<file path="config.mk">
export PLATFORM = ihp-sg13g2
export DESIGN_NAME = spi_master
export DESIGN_NICKNAME = d
export VERILOG_FILES = /design/src/rtl/spi_master.sv
export SDC_FILE = /design/constraint.sdc
export NUM_CORES = 1
export LEC_CHECK = 0
export ABC_CLOCK_PERIOD_IN_PS = 1140
export BUFFER_PORTS_ARGS = -buffer_cell sg13g2_buf_2
export CAP_MARGIN = 15
export CORE_MARGIN = 35
export CORE_UTILIZATION = 56
export CTS_CLUSTER_DIAMETER = 100
export DETAILED_ROUTE_END_ITERATION = 12
export GPL_TIMING_DRIVEN = 0
export PLACE_DENSITY = 0.8
export SLEW_MARGIN = 15
export SYNTH_ARGS = -nofsm -noshare
export SYNTH_HDL_FRONTEND = slang
export SYNTH_SLANG_ARGS = --single-unit
</file>
<file path="constraint.sdc">
create_clock -name clk -period 1.14 [get_ports clk]
set_input_delay 0.171 -clock clk [delete_from_list [all_inputs] [get_ports clk]]
set_output_delay 0.171 -clock clk [all_outputs]
set_load 0.02 [all_outputs]
</file>
<file path="src/rtl/spi_master.sv">
// SPI mode-0 master: byte-wide valid/ready transmit side, MSB-first shifting,
// programmable sclk half-period and chip-select setup/hold guard times.
module spi_master #(
  parameter int CLK_DIV  = 4,
  parameter int CS_SETUP = 2,
  parameter int CS_HOLD  = 2
) (
  input  logic       clk,
  input  logic       rst_n,
  input  logic       tx_valid,
  input  logic [7:0] tx_data,
  input  logic       tx_last,
  output logic       tx_ready,
  output logic       rx_valid,
  output logic [7:0] rx_data,
  output logic       busy,
  output logic       sclk,
  output logic       cs_n,
  output logic       mosi,
  input  logic       miso
);

  localparam logic [2:0] S_IDLE  = 3'd0;
  localparam logic [2:0] S_SETUP = 3'd1;
  localparam logic [2:0] S_HIGH  = 3'd2;
  localparam logic [2:0] S_LOW   = 3'd3;
  localparam logic [2:0] S_NEXT  = 3'd4;
  localparam logic [2:0] S_HOLD  = 3'd5;

  localparam int CNT_MAX = (CLK_DIV > CS_SETUP) ?
                           ((CLK_DIV > CS_HOLD) ? CLK_DIV : CS_HOLD) :
                           ((CS_SETUP > CS_HOLD) ? CS_SETUP : CS_HOLD);
  localparam int CNT_W = (CNT_MAX > 1) ? $clog2(CNT_MAX) : 1;

  localparam logic [CNT_W-1:0] DIV_LAST   = CNT_W'(CLK_DIV - 1);
  localparam logic [CNT_W-1:0] SETUP_LAST = CNT_W'(CS_SETUP - 1);
  localparam logic [CNT_W-1:0] HOLD_LAST  = CNT_W'(CS_HOLD - 1);

  logic [2:0]       state;
  logic [CNT_W-1:0] cnt;
  logic [2:0]       bit_idx;
  logic             last_q;
  logic [7:0]       tx_sr;
  logic [7:0]       rx_sr;
  logic             accept;
  logic             sample;

  // tx_ready is only ever high in IDLE and NEXT, so accept implies one of those states.
  assign accept = tx_valid & tx_ready;
  assign sample = (state == S_HIGH) && (cnt == DIV_LAST);

  // Data-only shift registers carry no reset; their contents are always
  // fully overwritten before being observed.
  always_ff @(posedge clk) begin
    if (accept) tx_sr <= tx_data;
    if (sample) rx_sr <= {rx_sr[6:0], miso};
  end

  always_ff @(posedge clk or negedge rst_n) begin
    if (!rst_n) begin
      state    <= S_IDLE;
      cnt      <= '0;
      bit_idx  <= 3'd7;
      last_q   <= 1'b0;
      cs_n     <= 1'b1;
      sclk     <= 1'b0;
      mosi     <= 1'b0;
      tx_ready <= 1'b0;
      rx_valid <= 1'b0;
      rx_data  <= 8'h00;
      busy     <= 1'b0;
    end else begin
      rx_valid <= 1'b0;
      case (state)
        S_IDLE: begin
          tx_ready <= 1'b1;
          if (accept) begin
            last_q   <= tx_last;
            bit_idx  <= 3'd7;
            cs_n     <= 1'b0;
            mosi     <= tx_data[7];
            tx_ready <= 1'b0;
            busy     <= 1'b1;
            cnt      <= '0;
            state    <= S_SETUP;
          end
        end
        S_SETUP: begin
          if (cnt == SETUP_LAST) begin
            cnt   <= '0;
            sclk  <= 1'b1;
            state <= S_HIGH;
          end else begin
            cnt <= cnt + 1'b1;
          end
        end
        S_HIGH: begin
          if (cnt == DIV_LAST) begin
            cnt  <= '0;
            sclk <= 1'b0;
            if (bit_idx != 3'd0) begin
              bit_idx <= bit_idx - 3'd1;
              mosi    <= tx_sr[bit_idx - 3'd1];
              state   <= S_LOW;
            end else begin
              rx_data  <= {rx_sr[6:0], miso};
              rx_valid <= 1'b1;
              if (last_q) begin
                state <= S_HOLD;
              end else begin
                tx_ready <= 1'b1;
                state    <= S_NEXT;
              end
            end
          end else begin
            cnt <= cnt + 1'b1;
          end
        end
        S_LOW: begin
          if (cnt == DIV_LAST) begin
            cnt   <= '0;
            sclk  <= 1'b1;
            state <= S_HIGH;
          end else begin
            cnt <= cnt + 1'b1;
          end
        end
        S_NEXT: begin
          // Reusing LOW gives the new byte a full low phase before its first rise.
          if (accept) begin
            last_q   <= tx_last;
            bit_idx  <= 3'd7;
            mosi     <= tx_data[7];
            tx_ready <= 1'b0;
            cnt      <= '0;
            state    <= S_LOW;
          end
        end
        S_HOLD: begin
          if (cnt == HOLD_LAST) begin
            cnt      <= '0;
            cs_n     <= 1'b1;
            busy     <= 1'b0;
            tx_ready <= 1'b1;
            state    <= S_IDLE;
          end else begin
            cnt <= cnt + 1'b1;
          end
        end
        default: begin
          state    <= S_IDLE;
          cnt      <= '0;
          cs_n     <= 1'b1;
          sclk     <= 1'b0;
          tx_ready <= 1'b0;
          busy     <= 1'b0;
        end
      endcase
    end
  end

endmodule

</file>
After elaboration in Yosys (flattened, before gate mapping)
Index checks and enable logic that the tools add are counted.
{ "classes": {"add_sub_neg": 2, "n_mul": 0, "div_mod_pow": 0, "n_lt_le_gt_ge": 1, "n_eq_ne": 17, "shift": 0, "muxes": 40, "n_bitwise": 5, "reduce_logical": 17} }
{ "op_table": {"columns": ["operator", "count"], "rows": [
  ["two-way mux 3 bit", 10],
  ["two-way mux 1 bit", 18],
  ["one-hot mux 3 bit (6 select lines)", 1],
  ["inequality test 2 bit (second input constant)", 7],
  ["AND reduction 6 bit", 2],
  ["AND reduction 4 bit", 2],
  ["OR reduction 2 bit", 4],
  ["== test 3 x 2 -> 1 bit (second input constant)", 2],
  ["== test 3 bit (second input constant)", 2],
  ["two-way mux 2 bit", 3],
  ["inequality test 2 x 1 -> 1 bit (second input constant)", 3],
  ["one-hot mux 1 bit (3 select lines)", 2],
  ["one-hot mux 2 bit (3 select lines)", 1],
  ["one-hot mux 3 bit (2 select lines)", 1],
  ["AND reduction 3 bit", 2],
  ["one-hot mux 1 bit (5 select lines)", 1],
  ["less-than comparator 3 x 4 -> 1 bit (second input constant)", 1],
  ["inverter 1 bit", 4],
  ["one-hot mux 1 bit (4 select lines)", 1],
  ["OR reduction 4 bit", 1],
  ["binary-select mux 1 bit (select 3 bit)", 1],
  ["== test 3 x 1 -> 1 bit (second input constant)", 1],
  ["logical NOT 3 bit", 1],
  ["nonzero test 3 bit", 1],
  ["10 further kinds", 10]
]} }
{ "word_totals": {"regBits": 38, "latch_bits": 0, "mem_bits_rw": 0, "mem_bits_ro": 0, "input_bits": 13, "output_inout_bits": 14, "n_memories": 0} }

Longest topological paths before layout
Gate-level depths: netlist of run 1.
{ "logic_depth": {"depth_word": 6, "ltp_mapped": 6, "ltp_nobuf": 5} }

Worst setup path after synthesis of run 1
OpenSTA, ideal clock, no wires.
{ "synth_path": {"kind": "reg-to-reg", "from": "register cnt[0]", "to": "register tx_ready", "arrival_ns": 0.852, "slack_ns": 0.165, "stages_incl_launch_ff": 6, "n_path_buf": 0, "period_less_slack_ns": 0.975, "path_cell_list": "dfrbpq_1 nand2_1 nor2_1 nor2_1 a221oi_1 mux2_1"} }
{ "synth_between": {"elab_chain_len": 3, "word_cells_on_any_way": 5} }
{ "synth_lines": {"columns": ["item", "line_no", "text"], "rows": [
  ["from (decl)", "40", "logic [CNT_W-1:0] cnt;"],
  ["from (signal assigned)", "94", "cnt <= cnt + 1'b1;"],
  ["from (signal assigned)", "116", "cnt <= cnt + 1'b1;"],
  ["from (signal assigned)", "125", "cnt <= cnt + 1'b1;"],
  ["== test 2 x 1 -> 1 bit or == test 2 bit (tied branches)", "140, 98", null],
  ["inequality test 2 bit (no line) or inequality test 2 x 1 -> 1 bit (tied branches)", null, null],
  ["AND reduction 6 bit (no line) (*)", null, null],
  ["to (signal assigned)", "134", "tx_ready <= 1'b0;"],
  ["to (signal assigned)", "144", "tx_ready <= 1'b1;"],
  ["to (signal assigned)", "155", "tx_ready <= 1'b0;"],
  ["to (decl)", "13", "output logic tx_ready,"]
]} }
Every way passes the cells marked *; elsewhere a longest branch is shown, timed or not.
A chain may end at the register's enable or synchronous reset.

Final worst setup path of run 1
{ "layout_path": {"from": "register state[2]", "to": "register rx_data[5]"} }
{ "layout_between": {"elab_chain_len": 2} }
{ "layout_lines": {"columns": ["item", "line_no", "text"], "rows": [
  ["from (decl)", "39", "logic [2:0] state;"],
  ["from (signal assigned)", "61", "state <= S_IDLE;"],
  ["from (signal assigned)", "85", "state <= S_SETUP;"],
  ["from (signal assigned)", "92", "state <= S_HIGH;"],
  ["== test 3 x 2 -> 1 bit", "74", "case (state)"],
  ["AND reduction 3 bit (no line)", null, null],
  ["to (signal assigned)", "106", "rx_data <= {rx_sr[6:0], miso};"],
  ["to (decl)", "15", "output logic [7:0] rx_data,"]
]} }
No other way between the ends.

==> qor.log, run 1 <==
qor: outcome.outcome finished, final reports clean
qor: sta.max_freq 915 MHz
qor: place.place_hpwl 4330 um
qor: synth.yosys_warn_count 1
qor: sta.layout_setup_ws 0.0473 ns
qor: die.core.rowCount 19
qor: place.place_ws -0.329 ns
qor: clock_tree.clk_latency 0.22 ns
qor: setup_path.cp_slowest_stage_delay 0.20 ns
qor: clock_tree.htreeDepth 3
qor: sta.rsz0062_at_grt yes
qor: synth.synthDominantCellAreaShare 57.2%
qor: die.area_of_the_core_region 0.00545 mm2
qor: grt.groute.usage.overall 3.66%
qor: sta.timing_hold_violations_final 0
qor: synth.synthesis.instances 155
qor: route.finalWirelength 5910 um
qor: setup_path.crit_path_start_kind flip-flop
qor: setup_path.timing.critical_path.buf_inv 2
qor: route.detailedRoute.firstIterationViolations 90
qor: power.power.density_cell_area 1250 mW/mm2
qor: setup_path.critical_path.top_delay_family simple AND/OR/NAND/NOR gates
qor: die.die_area 0.0214 mm2
qor: clock_tree.cts-root-to-sink-buffers 2
qor: sta.finalWorstPathRequiredPeriod 1.09 ns
qor: power.power.static_leakage 121 nW
qor: route.detail_route.drc_violations 0
qor: final_layout.finalNonFillerCells 224
qor: synth.netlist_area 0.00325 mm2
qor: route.drtPass1Iterations 4
qor: final_layout.syn_to_final_growth 21.0%
qor: die.die_height 146 um
qor: setup_path.path_cells nand2b_2 -> nor3_2 -> and2_1 -> buf_8 -> buf_4 -> mux2_1
qor: synth.yosysSeqAreaShare 57.2%
qor: die.fp.dieW 146 um
qor: power.vdd_ir_drop_max 6.42 mV
qor: setup_path.crit_path_category reg -> reg
qor: clock_tree.cts.reportedPaths.clkPinSlew 0.04 ns
qor: grt.grt_pass1_wl 8860 um
qor: route.via_per_inst 6.06
qor: synth.synth_seq_cells 38
qor: place.io_buffers 26
qor: synth.synth-compound-area-share 9.93%
qor: die.io_pins 27
qor: final_layout.layout_common_cells sg13g2_dfrbpq_1 (32), sg13g2_buf_2 (30), sg13g2_mux2_1 (27)
qor: job.timing.max_cap.violations 0
qor: synth.synth_largest_area_cell sg13g2_dfrbpq_1
qor: min_path.hp-class in -> reg
qor: place.finalWeightedCongestion 0.488
qor: place.numPlacedInstances 205
qor: setup_path.timing.critical_path.to_type flip-flop
qor: setup_path.worstPathMaxFanout 8
qor: synth.synth_simple_gate_area_share 11.4%
qor: sta.final-setup-viol-count 0
qor: setup_path.worstPathRequired 1.24 ns
qor: setup_path.cp_data_arrival_time 1.19 ns
qor: sta.fin_crit_sh 95.9%
qor: sta.tns 0 ns
qor: synth.synth_area_per_cell 21.0 um2
qor: sta.report.final.slew_viol_count 0
qor: setup_path.regToRegSetupSlack 0.05 ns
qor: final_layout.layout_commonest_cell sg13g2_dfrbpq_1
qor: synth.largest_family_of_logic_cells_by_synthesized_area multiplexers
qor: route.avgRoutedWirePerCell 26.4 um
qor: clock_tree.cts-buffers-inserted 9
qor: setup_path.cp_slowest_cell sg13g2_dfrbpq_2
qor: final_layout.postLayoutCoreUtil 72.3%
qor: die.floorplan.initialDensity 59.7%
qor: clock_tree.clock_sink_count 38
qor: synth.netlist-cell-type-count 28
qor: clock_tree.clk_root_buffer_cell sg13g2_buf_4
qor: grt.grt_max_degree 9
qor: grt.grt_overflow_total 0
qor: die.num_tap_cells 0
qor: sta.maxSlewHeadroom 90.4%
qor: sta.fanout_violations 0
qor: route.route.antenna.remaining_nets 0
qor: clock_tree.cts_hold_buffers 0
qor: final_layout.drive_gt1_share 26.3%
qor: synth.yosys-top-cells-area sg13g2_dfrbpq_1 (57%), sg13g2_mux2_1 (15%), sg13g2_o21ai_1 (4.2%)
qor: route.number_of_vias_in_the_routed_layout 1358
qor: synth.xor_xnor_cell_area_share_of_the_yosys_netlist 0.892%
qor: sta.tightest_slew 0.242 ns
qor: clock_tree.tritoncts done
qor: synth.yosys-mux-area-fraction 15.7%
qor: grt.grt_antenna_before_repair 0
qor: sta.fin_skew 0.00528 ns
qor: grt.grt_pass1_vias 1400
qor: final_layout.final_layout_net_count 237
qor: final_layout.insertedDiodeCount 0
-- registers in the layout, indices dropped and copies added (netlist names), 2 cells and up --
signal and cells:
tx_sr 8, rx_sr 7, cnt 2, state 3, rx_data 8, bit_idx 3
-- cell families (layout without fill, tap and decap cells) --
logic type,count (synthesis),after routing
buffers and inverters,12,67
xor gates and xnor gates,2,2
and+or+nand+nor,41,41
muxes,28,28
DFF,38,38
AOI/OAI and AO/OA,33,33
other,1,15
-- area by class of cell --
type	instances	area, um2
clock inverter	2	10.9
fill	242	1510
tie	15	109
sequential	38	1870
timing repair buffer	46	470
clock buffer	9	131
inverter	5	27.2
buffer	5	78.0
multi-input combinational	104	1240
-- final timing paths --
kind,startpoint,end,cells past startpoint
worst max register to register,state[2]$_DFFE_PN0P_,rx_data[5]$_DFFE_PN0P_,6
worst min register to register,mosi$_DFFE_PN0P_,mosi$_DFFE_PN0P_,2
worst min-delay path,tx_last,last_q$_DFFE_PN0P_,2
max in group asynchronous,rst_n,busy$_DFFE_PN0P_,2
min in group asynchronous,rst_n,bit_idx[0]$_DFFE_PN1P_,2
worst max-delay path,state[2]$_DFFE_PN0P_,rx_data[5]$_DFFE_PN0P_,6
-- cells in the mapped netlist --
library cell / number
sg13g2_a21o_1: 4
sg13g2_a21oi_1: 11
sg13g2_a221oi_1: 1
sg13g2_a22oi_1: 2
sg13g2_and2_1: 3
sg13g2_buf_1: 1
sg13g2_buf_2: 1
sg13g2_buf_4: 1
sg13g2_buf_8: 4
sg13g2_dfrbpq_1: 38
sg13g2_inv_1: 5
sg13g2_mux2_1: 27
sg13g2_mux2_2: 1
sg13g2_nand2_1: 6
sg13g2_nand2_2: 1
sg13g2_nand2b_1: 2
sg13g2_nand2b_2: 1
sg13g2_nand3_1: 2
sg13g2_nand4_1: 1
sg13g2_nor2_1: 12
sg13g2_nor2b_1: 6
sg13g2_nor3_1: 1
sg13g2_nor3_2: 3
sg13g2_o21ai_1: 15
sg13g2_or2_1: 3
sg13g2_tiehi: 1
sg13g2_xnor2_1: 1
sg13g2_xor2_1: 1
-- power breakdown --
| group | switching [mW] | internal, mW | total [mW] |
|---|---|---|---|
| clock network | 0.285 | 0.294 | 0.579 |
| logic | 0.690 | 0.844 | 1.53 |
| registers | 0.277 | 2.54 | 2.82 |
-- per-stage QoR --
step                      power (mW)  cell area [um2]  hold slack, ns
final                           4.93             3940           0.142
after global routing            5.17             3940           0.123
after CTS                       4.93             3910           0.132
after detailed placement        4.24             3660           0.299
after global placement          4.12             3590           0.295
after floorplan                 3.82             3350           0.268
-- timing repair --
item / in CTS / in global routing
setup buffers: 7 / 3
pin swaps: 3 / 4
resized for setup: 13 / 8
setup endpoints to repair: 19 / 21
-- routing by layer --
metal	wire (um)	up-vias	global-route usage (%)
Metal1	-	691	-
Metal4	398	0	0.123
Metal2	2960	599	8.95
Metal3	2550	68	5.90
Metal5	0	-	0
No activity file was read; power rests on OpenSTA's default activity.
==> inputs of run 2 (changes only) <==
- CORE_UTILIZATION: 56 -> 27
- PLACE_DENSITY: 0.8 -> not set
- REMOVE_ABC_BUFFERS: not set -> 1
==> run 2 against run 1 <==
  * Global-route usage down 1.2 points
  * Critical path depth did not move
  * Routed wire length fell by 4.6%
  * Sequential share of layout area rose by 0.71 points
  * Die area up 51%
  * Cell area decreased by 1.8%
  * Utilization is 39 points lower
  * Clock-buffer cell count unchanged
  * Clock skew up 0.0025 ns
  * First-iteration DRC count down 66%
  * Flip-flop and latch count unchanged
  * Hold slack worse by 0.014 ns
==> qor.log, run 2 (synthesis results as in run 1) <==
qor: outcome.outcome finished, final reports clean
qor: clock_tree.cts_hold_buffers 0
qor: job.timing.max_cap.violations 0
qor: clock_tree.cts-root-to-sink-buffers 2
qor: sta.fin_crit_sh 95.0%
qor: final_layout.layout_common_cells sg13g2_dfrbpq_1 (35), sg13g2_mux2_1 (27), sg13g2_buf_2 (27), sg13g2_buf_1 (21)
qor: sta.tightest_slew 0.247 ns
qor: setup_path.startpoint bit_idx[2]$_DFFE_PN1P_
qor: sta.fanout_violations 0
qor: die.io_pins 27
qor: clock_tree.clock_sink_count 38
qor: route.number_of_vias_in_the_routed_layout 1235
qor: route.drtPass1Iterations 4
qor: sta.max_freq 924 MHz
qor: power.vdd_ir_drop_max 7.25 mV
qor: final_layout.layout_commonest_cell sg13g2_dfrbpq_1
qor: sta.maxSlewHeadroom 90.1%
qor: route.avgRoutedWirePerCell 25.0 um
qor: place.place_ws -0.376 ns
qor: power.total_switching_power 1.19 mW
qor: route.wirelength_metal2 2910 um
qor: setup_path.worstPathRequired 1.26 ns
qor: route.detailedRoute.firstIterationViolations 31
qor: sta.layout_setup_ws 0.0576 ns
qor: setup_path.worstPathMaxFanout 6
qor: route.route.antenna.remaining_nets 0
qor: final_layout.insertedDiodeCount 0
qor: sta.finalWorstPathRequiredPeriod 1.08 ns
qor: power.intPower 3.59 mW
qor: min_path.hold_start tx_data[1]
qor: power.power.density_cell_area 1240 mW/mm2
qor: grt.groute.usage.overall 2.49%
qor: route.detail_route.drc_violations 0
qor: power.share_seq_of_total_power 57.9%
qor: place.finalWeightedCongestion 0.496
qor: clock_tree.tritoncts done
qor: grt.grt_pass1_vias 1294
qor: grt.grt_overflow_total 0
qor: place.io_buffers 26
qor: sta.timing_hold_violations_final 0
qor: min_path.hp-class in -> reg
qor: die.area_of_the_core_region 0.0116 mm2
qor: die.die_height 180 um
qor: final_layout.top_regs rx_data: 8 flops, tx_sr: 8 flops, rx_sr: 7 flops
qor: final_layout.syn_to_final_growth 18.9%
qor: route.routed-wl-metal3 2660 um
qor: setup_path.timing.critical_path.to_type flip-flop
qor: die.num_tap_cells 0
qor: die.fp.dieW 180 um
qor: setup_path.regToRegSetupSlack 0.06 ns
qor: power.power.share.clock 12.4%
qor: setup_path.crit_path_start_kind flip-flop
qor: clock_tree.clk_latency 0.23 ns
qor: sta.tns 0 ns
qor: die.core.rowCount 28
qor: sta.final-setup-viol-count 0
qor: setup_path.crit_path_category reg -> reg
qor: setup_path.r2r-start bit_idx[2]$_DFFE_PN1P_
qor: final_layout.final_layout_net_count 238
qor: sta.fin_skew 0.00779 ns
qor: route.via_per_inst 5.49
qor: clock_tree.cts-buffers-inserted 9
qor: route.finalWirelength 5640 um
qor: clock_tree.cts.reportedPaths.clkPinSlew 0.04 ns
qor: grt.grt_max_degree 9
qor: final_layout.drive_gt1_share 23.1%
qor: grt.grt_antenna_before_repair 0
qor: power.switching_part_of_the_total 24.9%
qor: power.power_share_of_the_combinational_group 29.7%
qor: power.total_power 4.78 mW
qor: setup_path.cp_data_arrival_time 1.20 ns
qor: power.power.static_leakage 498 nW
qor: sta.report.final.slew_viol_count 0
qor: clock_tree.clk_root_buffer_cell sg13g2_buf_4
qor: place.place_hpwl 4310 um
qor: die.floorplan.initialDensity 28.1%
qor: grt.grt_pass1_wl 8390 um
qor: die.die_area 0.0323 mm2
qor: route.metal4_wirelength 67 um
qor: clock_tree.htreeDepth 3
-- run 2: final timing paths --
check                                       endpoint  cells after the start
worst max-delay path            tx_ready$_DFFE_PN0P_                      6
min in group asynchronous       state[0]$_DFFE_PN0P_                      2
worst max register to register  tx_ready$_DFFE_PN0P_                      6
max in group asynchronous       state[1]$_DFFE_PN0P_                      3
worst min register to register      mosi$_DFFE_PN0P_                      2
worst min-delay path              tx_sr[1]$_DFFE_PP_                      2
-- run 2: per-layer routing --
metal   GRT usage, %  up-vias  part of all wire (%)
Metal2          5.67      525                    52
Metal3          4.42       15                    47
Metal5             0        -                     0
Metal1             -      695                     -
Metal4             0        0                   1.2
-- run 2: timing repair --
item                       in CTS  in global routing
resized for setup              13                  4
pin swaps                       2                  5
setup buffers                   3                  9
setup endpoints to repair      14                  8
-- run 2: stage by stage --
| step | cell area (um2) | util [%] | hold WS (ns) | cells |
|---|---|---|---|---|
| 2_1_floorplan | 3230 | - | 0.268 | 162 |
| 3_3_place_gp | 3470 | 29.9 | 0.291 | 188 |
| 3_5_place_dp | 3570 | 30.8 | 0.296 | 202 |
| 4_1_cts | 3780 | 32.7 | 0.113 | 216 |
| 5_1_grt | 3870 | 33.4 | 0.104 | 225 |
| 6_report | 3870 | 33.4 | 0.128 | 225 |
-- run 2: critical path, stage by stage (launching register included) --
cell	delay (ns)
sg13g2_dfrbpq_1	0.25
sg13g2_nand3_1	0.16
sg13g2_buf_2	0.13
sg13g2_nor3_2	0.08
sg13g2_nor2_1	0.04
sg13g2_a221oi_1	0.11
sg13g2_mux2_1	0.20
-- run 2: power groups by stage --
| stage | Clock (mW) | Sequential [mW] | Combinational, mW |
|---|---|---|---|
| after floorplan | 0 | 2.86 | 0.830 |
| after global placement | 0 | 2.87 | 1.14 |
| after detailed placement | 0 | 2.79 | 1.31 |
| after CTS | 0.616 | 2.77 | 1.38 |
| after global routing | 0.668 | 2.83 | 1.57 |
| final | 0.591 | 2.77 | 1.42 |
-- run 2: final cells by class --
type / instances / area (um2)
fill: 769 / 7710
sequential: 38 / 1870
multi-input combinational: 104 / 1240
timing repair buffer: 52 / 483
clock buffer: 9 / 131
tie: 15 / 109
inverter: 5 / 27.2
clock inverter: 2 / 10.9
==> inputs of run 3 (changes only) <==
- PLACE_DENSITY: not set -> 0.5
==> run 3 against run 2 <==
  * First-iteration DRC count rose by 19%
  * Critical path depth did not move
  * Setup slack improved by 0.017 ns
  * Die area did not move
  * Global-route usage rose by 0.086 points
  * Sequential power barely moved
  * Clock-buffer cell count did not move
  * Utilization barely moved
  * Non-clock buffer count fell by 2
==> qor.log, run 3 (synthesis results as in run 1) <==
qor: outcome.outcome finished, final reports clean
qor: clock_tree.tritoncts done
qor: setup_path.crit_top_cell sg13g2_buf_8
qor: sta.report.final.slew_viol_count 0
qor: final_layout.final_layout_net_count 236
qor: clock_tree.clk_root_buffer_cell sg13g2_buf_4
qor: die.num_tap_cells 0
qor: setup_path.path_cells buf_2 -> nor3_2 -> buf_8 -> and2_2 -> buf_8 -> mux2_1
qor: setup_path.cp_data_arrival_time 1.18 ns
qor: route.route.antenna.remaining_nets 0
qor: die.floorplan.initialDensity 28.1%
qor: sta.tightest_slew 0.253 ns
qor: power.power.density_cell_area 1250 mW/mm2
qor: die.die_area 0.0323 mm2
qor: grt.grt_pass1_vias 1297
qor: grt.grt_max_degree 9
qor: sta.tns 0 ns
qor: place.place_ws -0.546 ns
qor: sta.max_freq 939 MHz
qor: route.via_per_inst 5.58
qor: job.timing.max_cap.violations 0
qor: grt.grt_pass1_wl 8800 um
qor: setup_path.crit_path_category reg -> reg
qor: die.core.rowCount 28
qor: place.io_buffers 26
qor: clock_tree.cts-buffers-inserted 9
qor: power.vdd_ir_drop_max 6.64 mV
qor: sta.final-setup-viol-count 0
qor: sta.layout_setup_ws 0.0750 ns
qor: final_layout.drive_gt1_share 24.7%
qor: route.detailedRoute.firstIterationViolations 37
qor: die.fp.dieW 180 um
qor: sta.finalWorstPathRequiredPeriod 1.06 ns
qor: sta.worst_hold_slack 0.117 ns
qor: clock_tree.clock_sink_count 38
qor: final_layout.final_area 0.00387 mm2
qor: grt.grt_overflow_total 0
qor: route.avgRoutedWirePerCell 26.2 um
qor: setup_path.timing.critical_path.to_type flip-flop
qor: route.detail_route.drc_violations 0
qor: setup_path.cp_slowest_cell sg13g2_dfrbpq_1
qor: power.power.static_leakage 496 nW
qor: die.io_pins 27
qor: grt.groute.usage.overall 2.58%
qor: final_layout.layout_common_cells sg13g2_dfrbpq_1 (33), sg13g2_mux2_1 (27), sg13g2_buf_2 (27), sg13g2_buf_1 (18)
qor: setup_path.cp_slowest_stage_delay 0.18 ns
qor: final_layout.layout_commonest_cell sg13g2_dfrbpq_1
qor: setup_path.crit_path_start_kind flip-flop
qor: final_layout.top_regs rx_data: 8 flops, tx_sr: 8 flops, rx_sr: 7 flops
qor: sta.rsz0062_at_grt no
qor: place.place_hpwl 4360 um
qor: place.finalWeightedCongestion 0.497
qor: clock_tree.cts-root-to-sink-buffers 2
qor: setup_path.regToRegSetupSlack 0.08 ns
qor: setup_path.worstPathRequired 1.25 ns
qor: min_path.hp-class in -> async
qor: final_layout.insertedDiodeCount 0
qor: route.drtPass1Iterations 4
qor: die.area_of_the_core_region 0.0116 mm2
qor: place.dpl-instance-area 0.00356 mm2
qor: grt.grt_antenna_before_repair 0
qor: setup_path.worstPathMaxFanout 8
qor: sta.maxSlewHeadroom 89.9%
qor: route.number_of_vias_in_the_routed_layout 1245
qor: route.finalWirelength 5850 um
qor: sta.fin_crit_sh 93.4%
qor: final_layout.syn_to_final_growth 19.1%
qor: die.die_height 180 um
qor: sta.fanout_violations 0
qor: clock_tree.htreeDepth 3
qor: sta.timing_hold_violations_final 0
qor: clock_tree.clk_latency 0.23 ns
qor: sta.fin_skew 0.00501 ns
qor: clock_tree.cts.reportedPaths.clkPinSlew 0.04 ns
==> run 3: worst max-delay path, delay by kind of cell (launching register included) <==
family	cells	cell delay, ns
flip-flops	1	0.18
buffers and inverters	3	0.34
AND/OR/NAND/NOR	2	0.28
multiplexers	1	0.15
==> run 3: repair_timing <==
item | in CTS | in global routing
resized for setup | 21 | 1
setup buffers | 6 | 6
hold buffers | 0 | 0
pin swaps | 3 | 3
endpoints found under the setup margin | 18 | 10
==> run 3: final timing paths <==
kind / from / depth (start not counted) / endpoint
max: state[0]$_DFFE_PN0P_ / 6 / rx_data[3]$_DFFE_PN0P_
min: rst_n / 1 / state[2]$_DFFE_PN0P_
max reg2reg: state[0]$_DFFE_PN0P_ / 6 / rx_data[3]$_DFFE_PN0P_
min reg2reg: mosi$_DFFE_PN0P_ / 2 / mosi$_DFFE_PN0P_
max in group asynchronous: rst_n / 4 / rx_data[4]$_DFFE_PN0P_
min in group clk: tx_data[1] / 2 / tx_sr[1]$_DFFE_PP_
==> run 3: final cells by class <==
| cell class | instances | area (um2) |
|---|---|---|
| Timing Repair Buffer | 50 | 484 |
| Fill cell | 774 | 7710 |
| Inverter | 5 | 27.2 |
| Clock buffer | 9 | 131 |
| Tie cell | 15 | 109 |
| Sequential cell | 38 | 1870 |
| Multi-Input combinational cell | 104 | 1240 |
| Clock inverter | 2 | 10.9 |
==> run 3: per-stage QoR <==
stage	cells	power, mW	utilization, %
5_1_grt	223	5.12	33.4
2_1_floorplan	162	3.69	-
3_3_place_gp	188	4.05	29.9
6_report	223	4.84	33.4
3_5_place_dp	201	4.12	30.7
4_1_cts	218	4.87	33.3
==> run 3: where the power goes <==
part           internal (mW)  switching [mW]  total [mW]
logic                  0.779           0.702        1.48
clock network          0.294           0.312       0.606
registers               2.53           0.227        2.76
==> run 3: layer usage <==
metal	vias up	routed length, um	share of wire (%)	track usage, %
Metal1	689	-	-	-
Metal3	5	3150	54	5.19
Metal4	0	59	1.0	0
Metal5	-	0	0	0
Metal2	551	2640	45	5.07
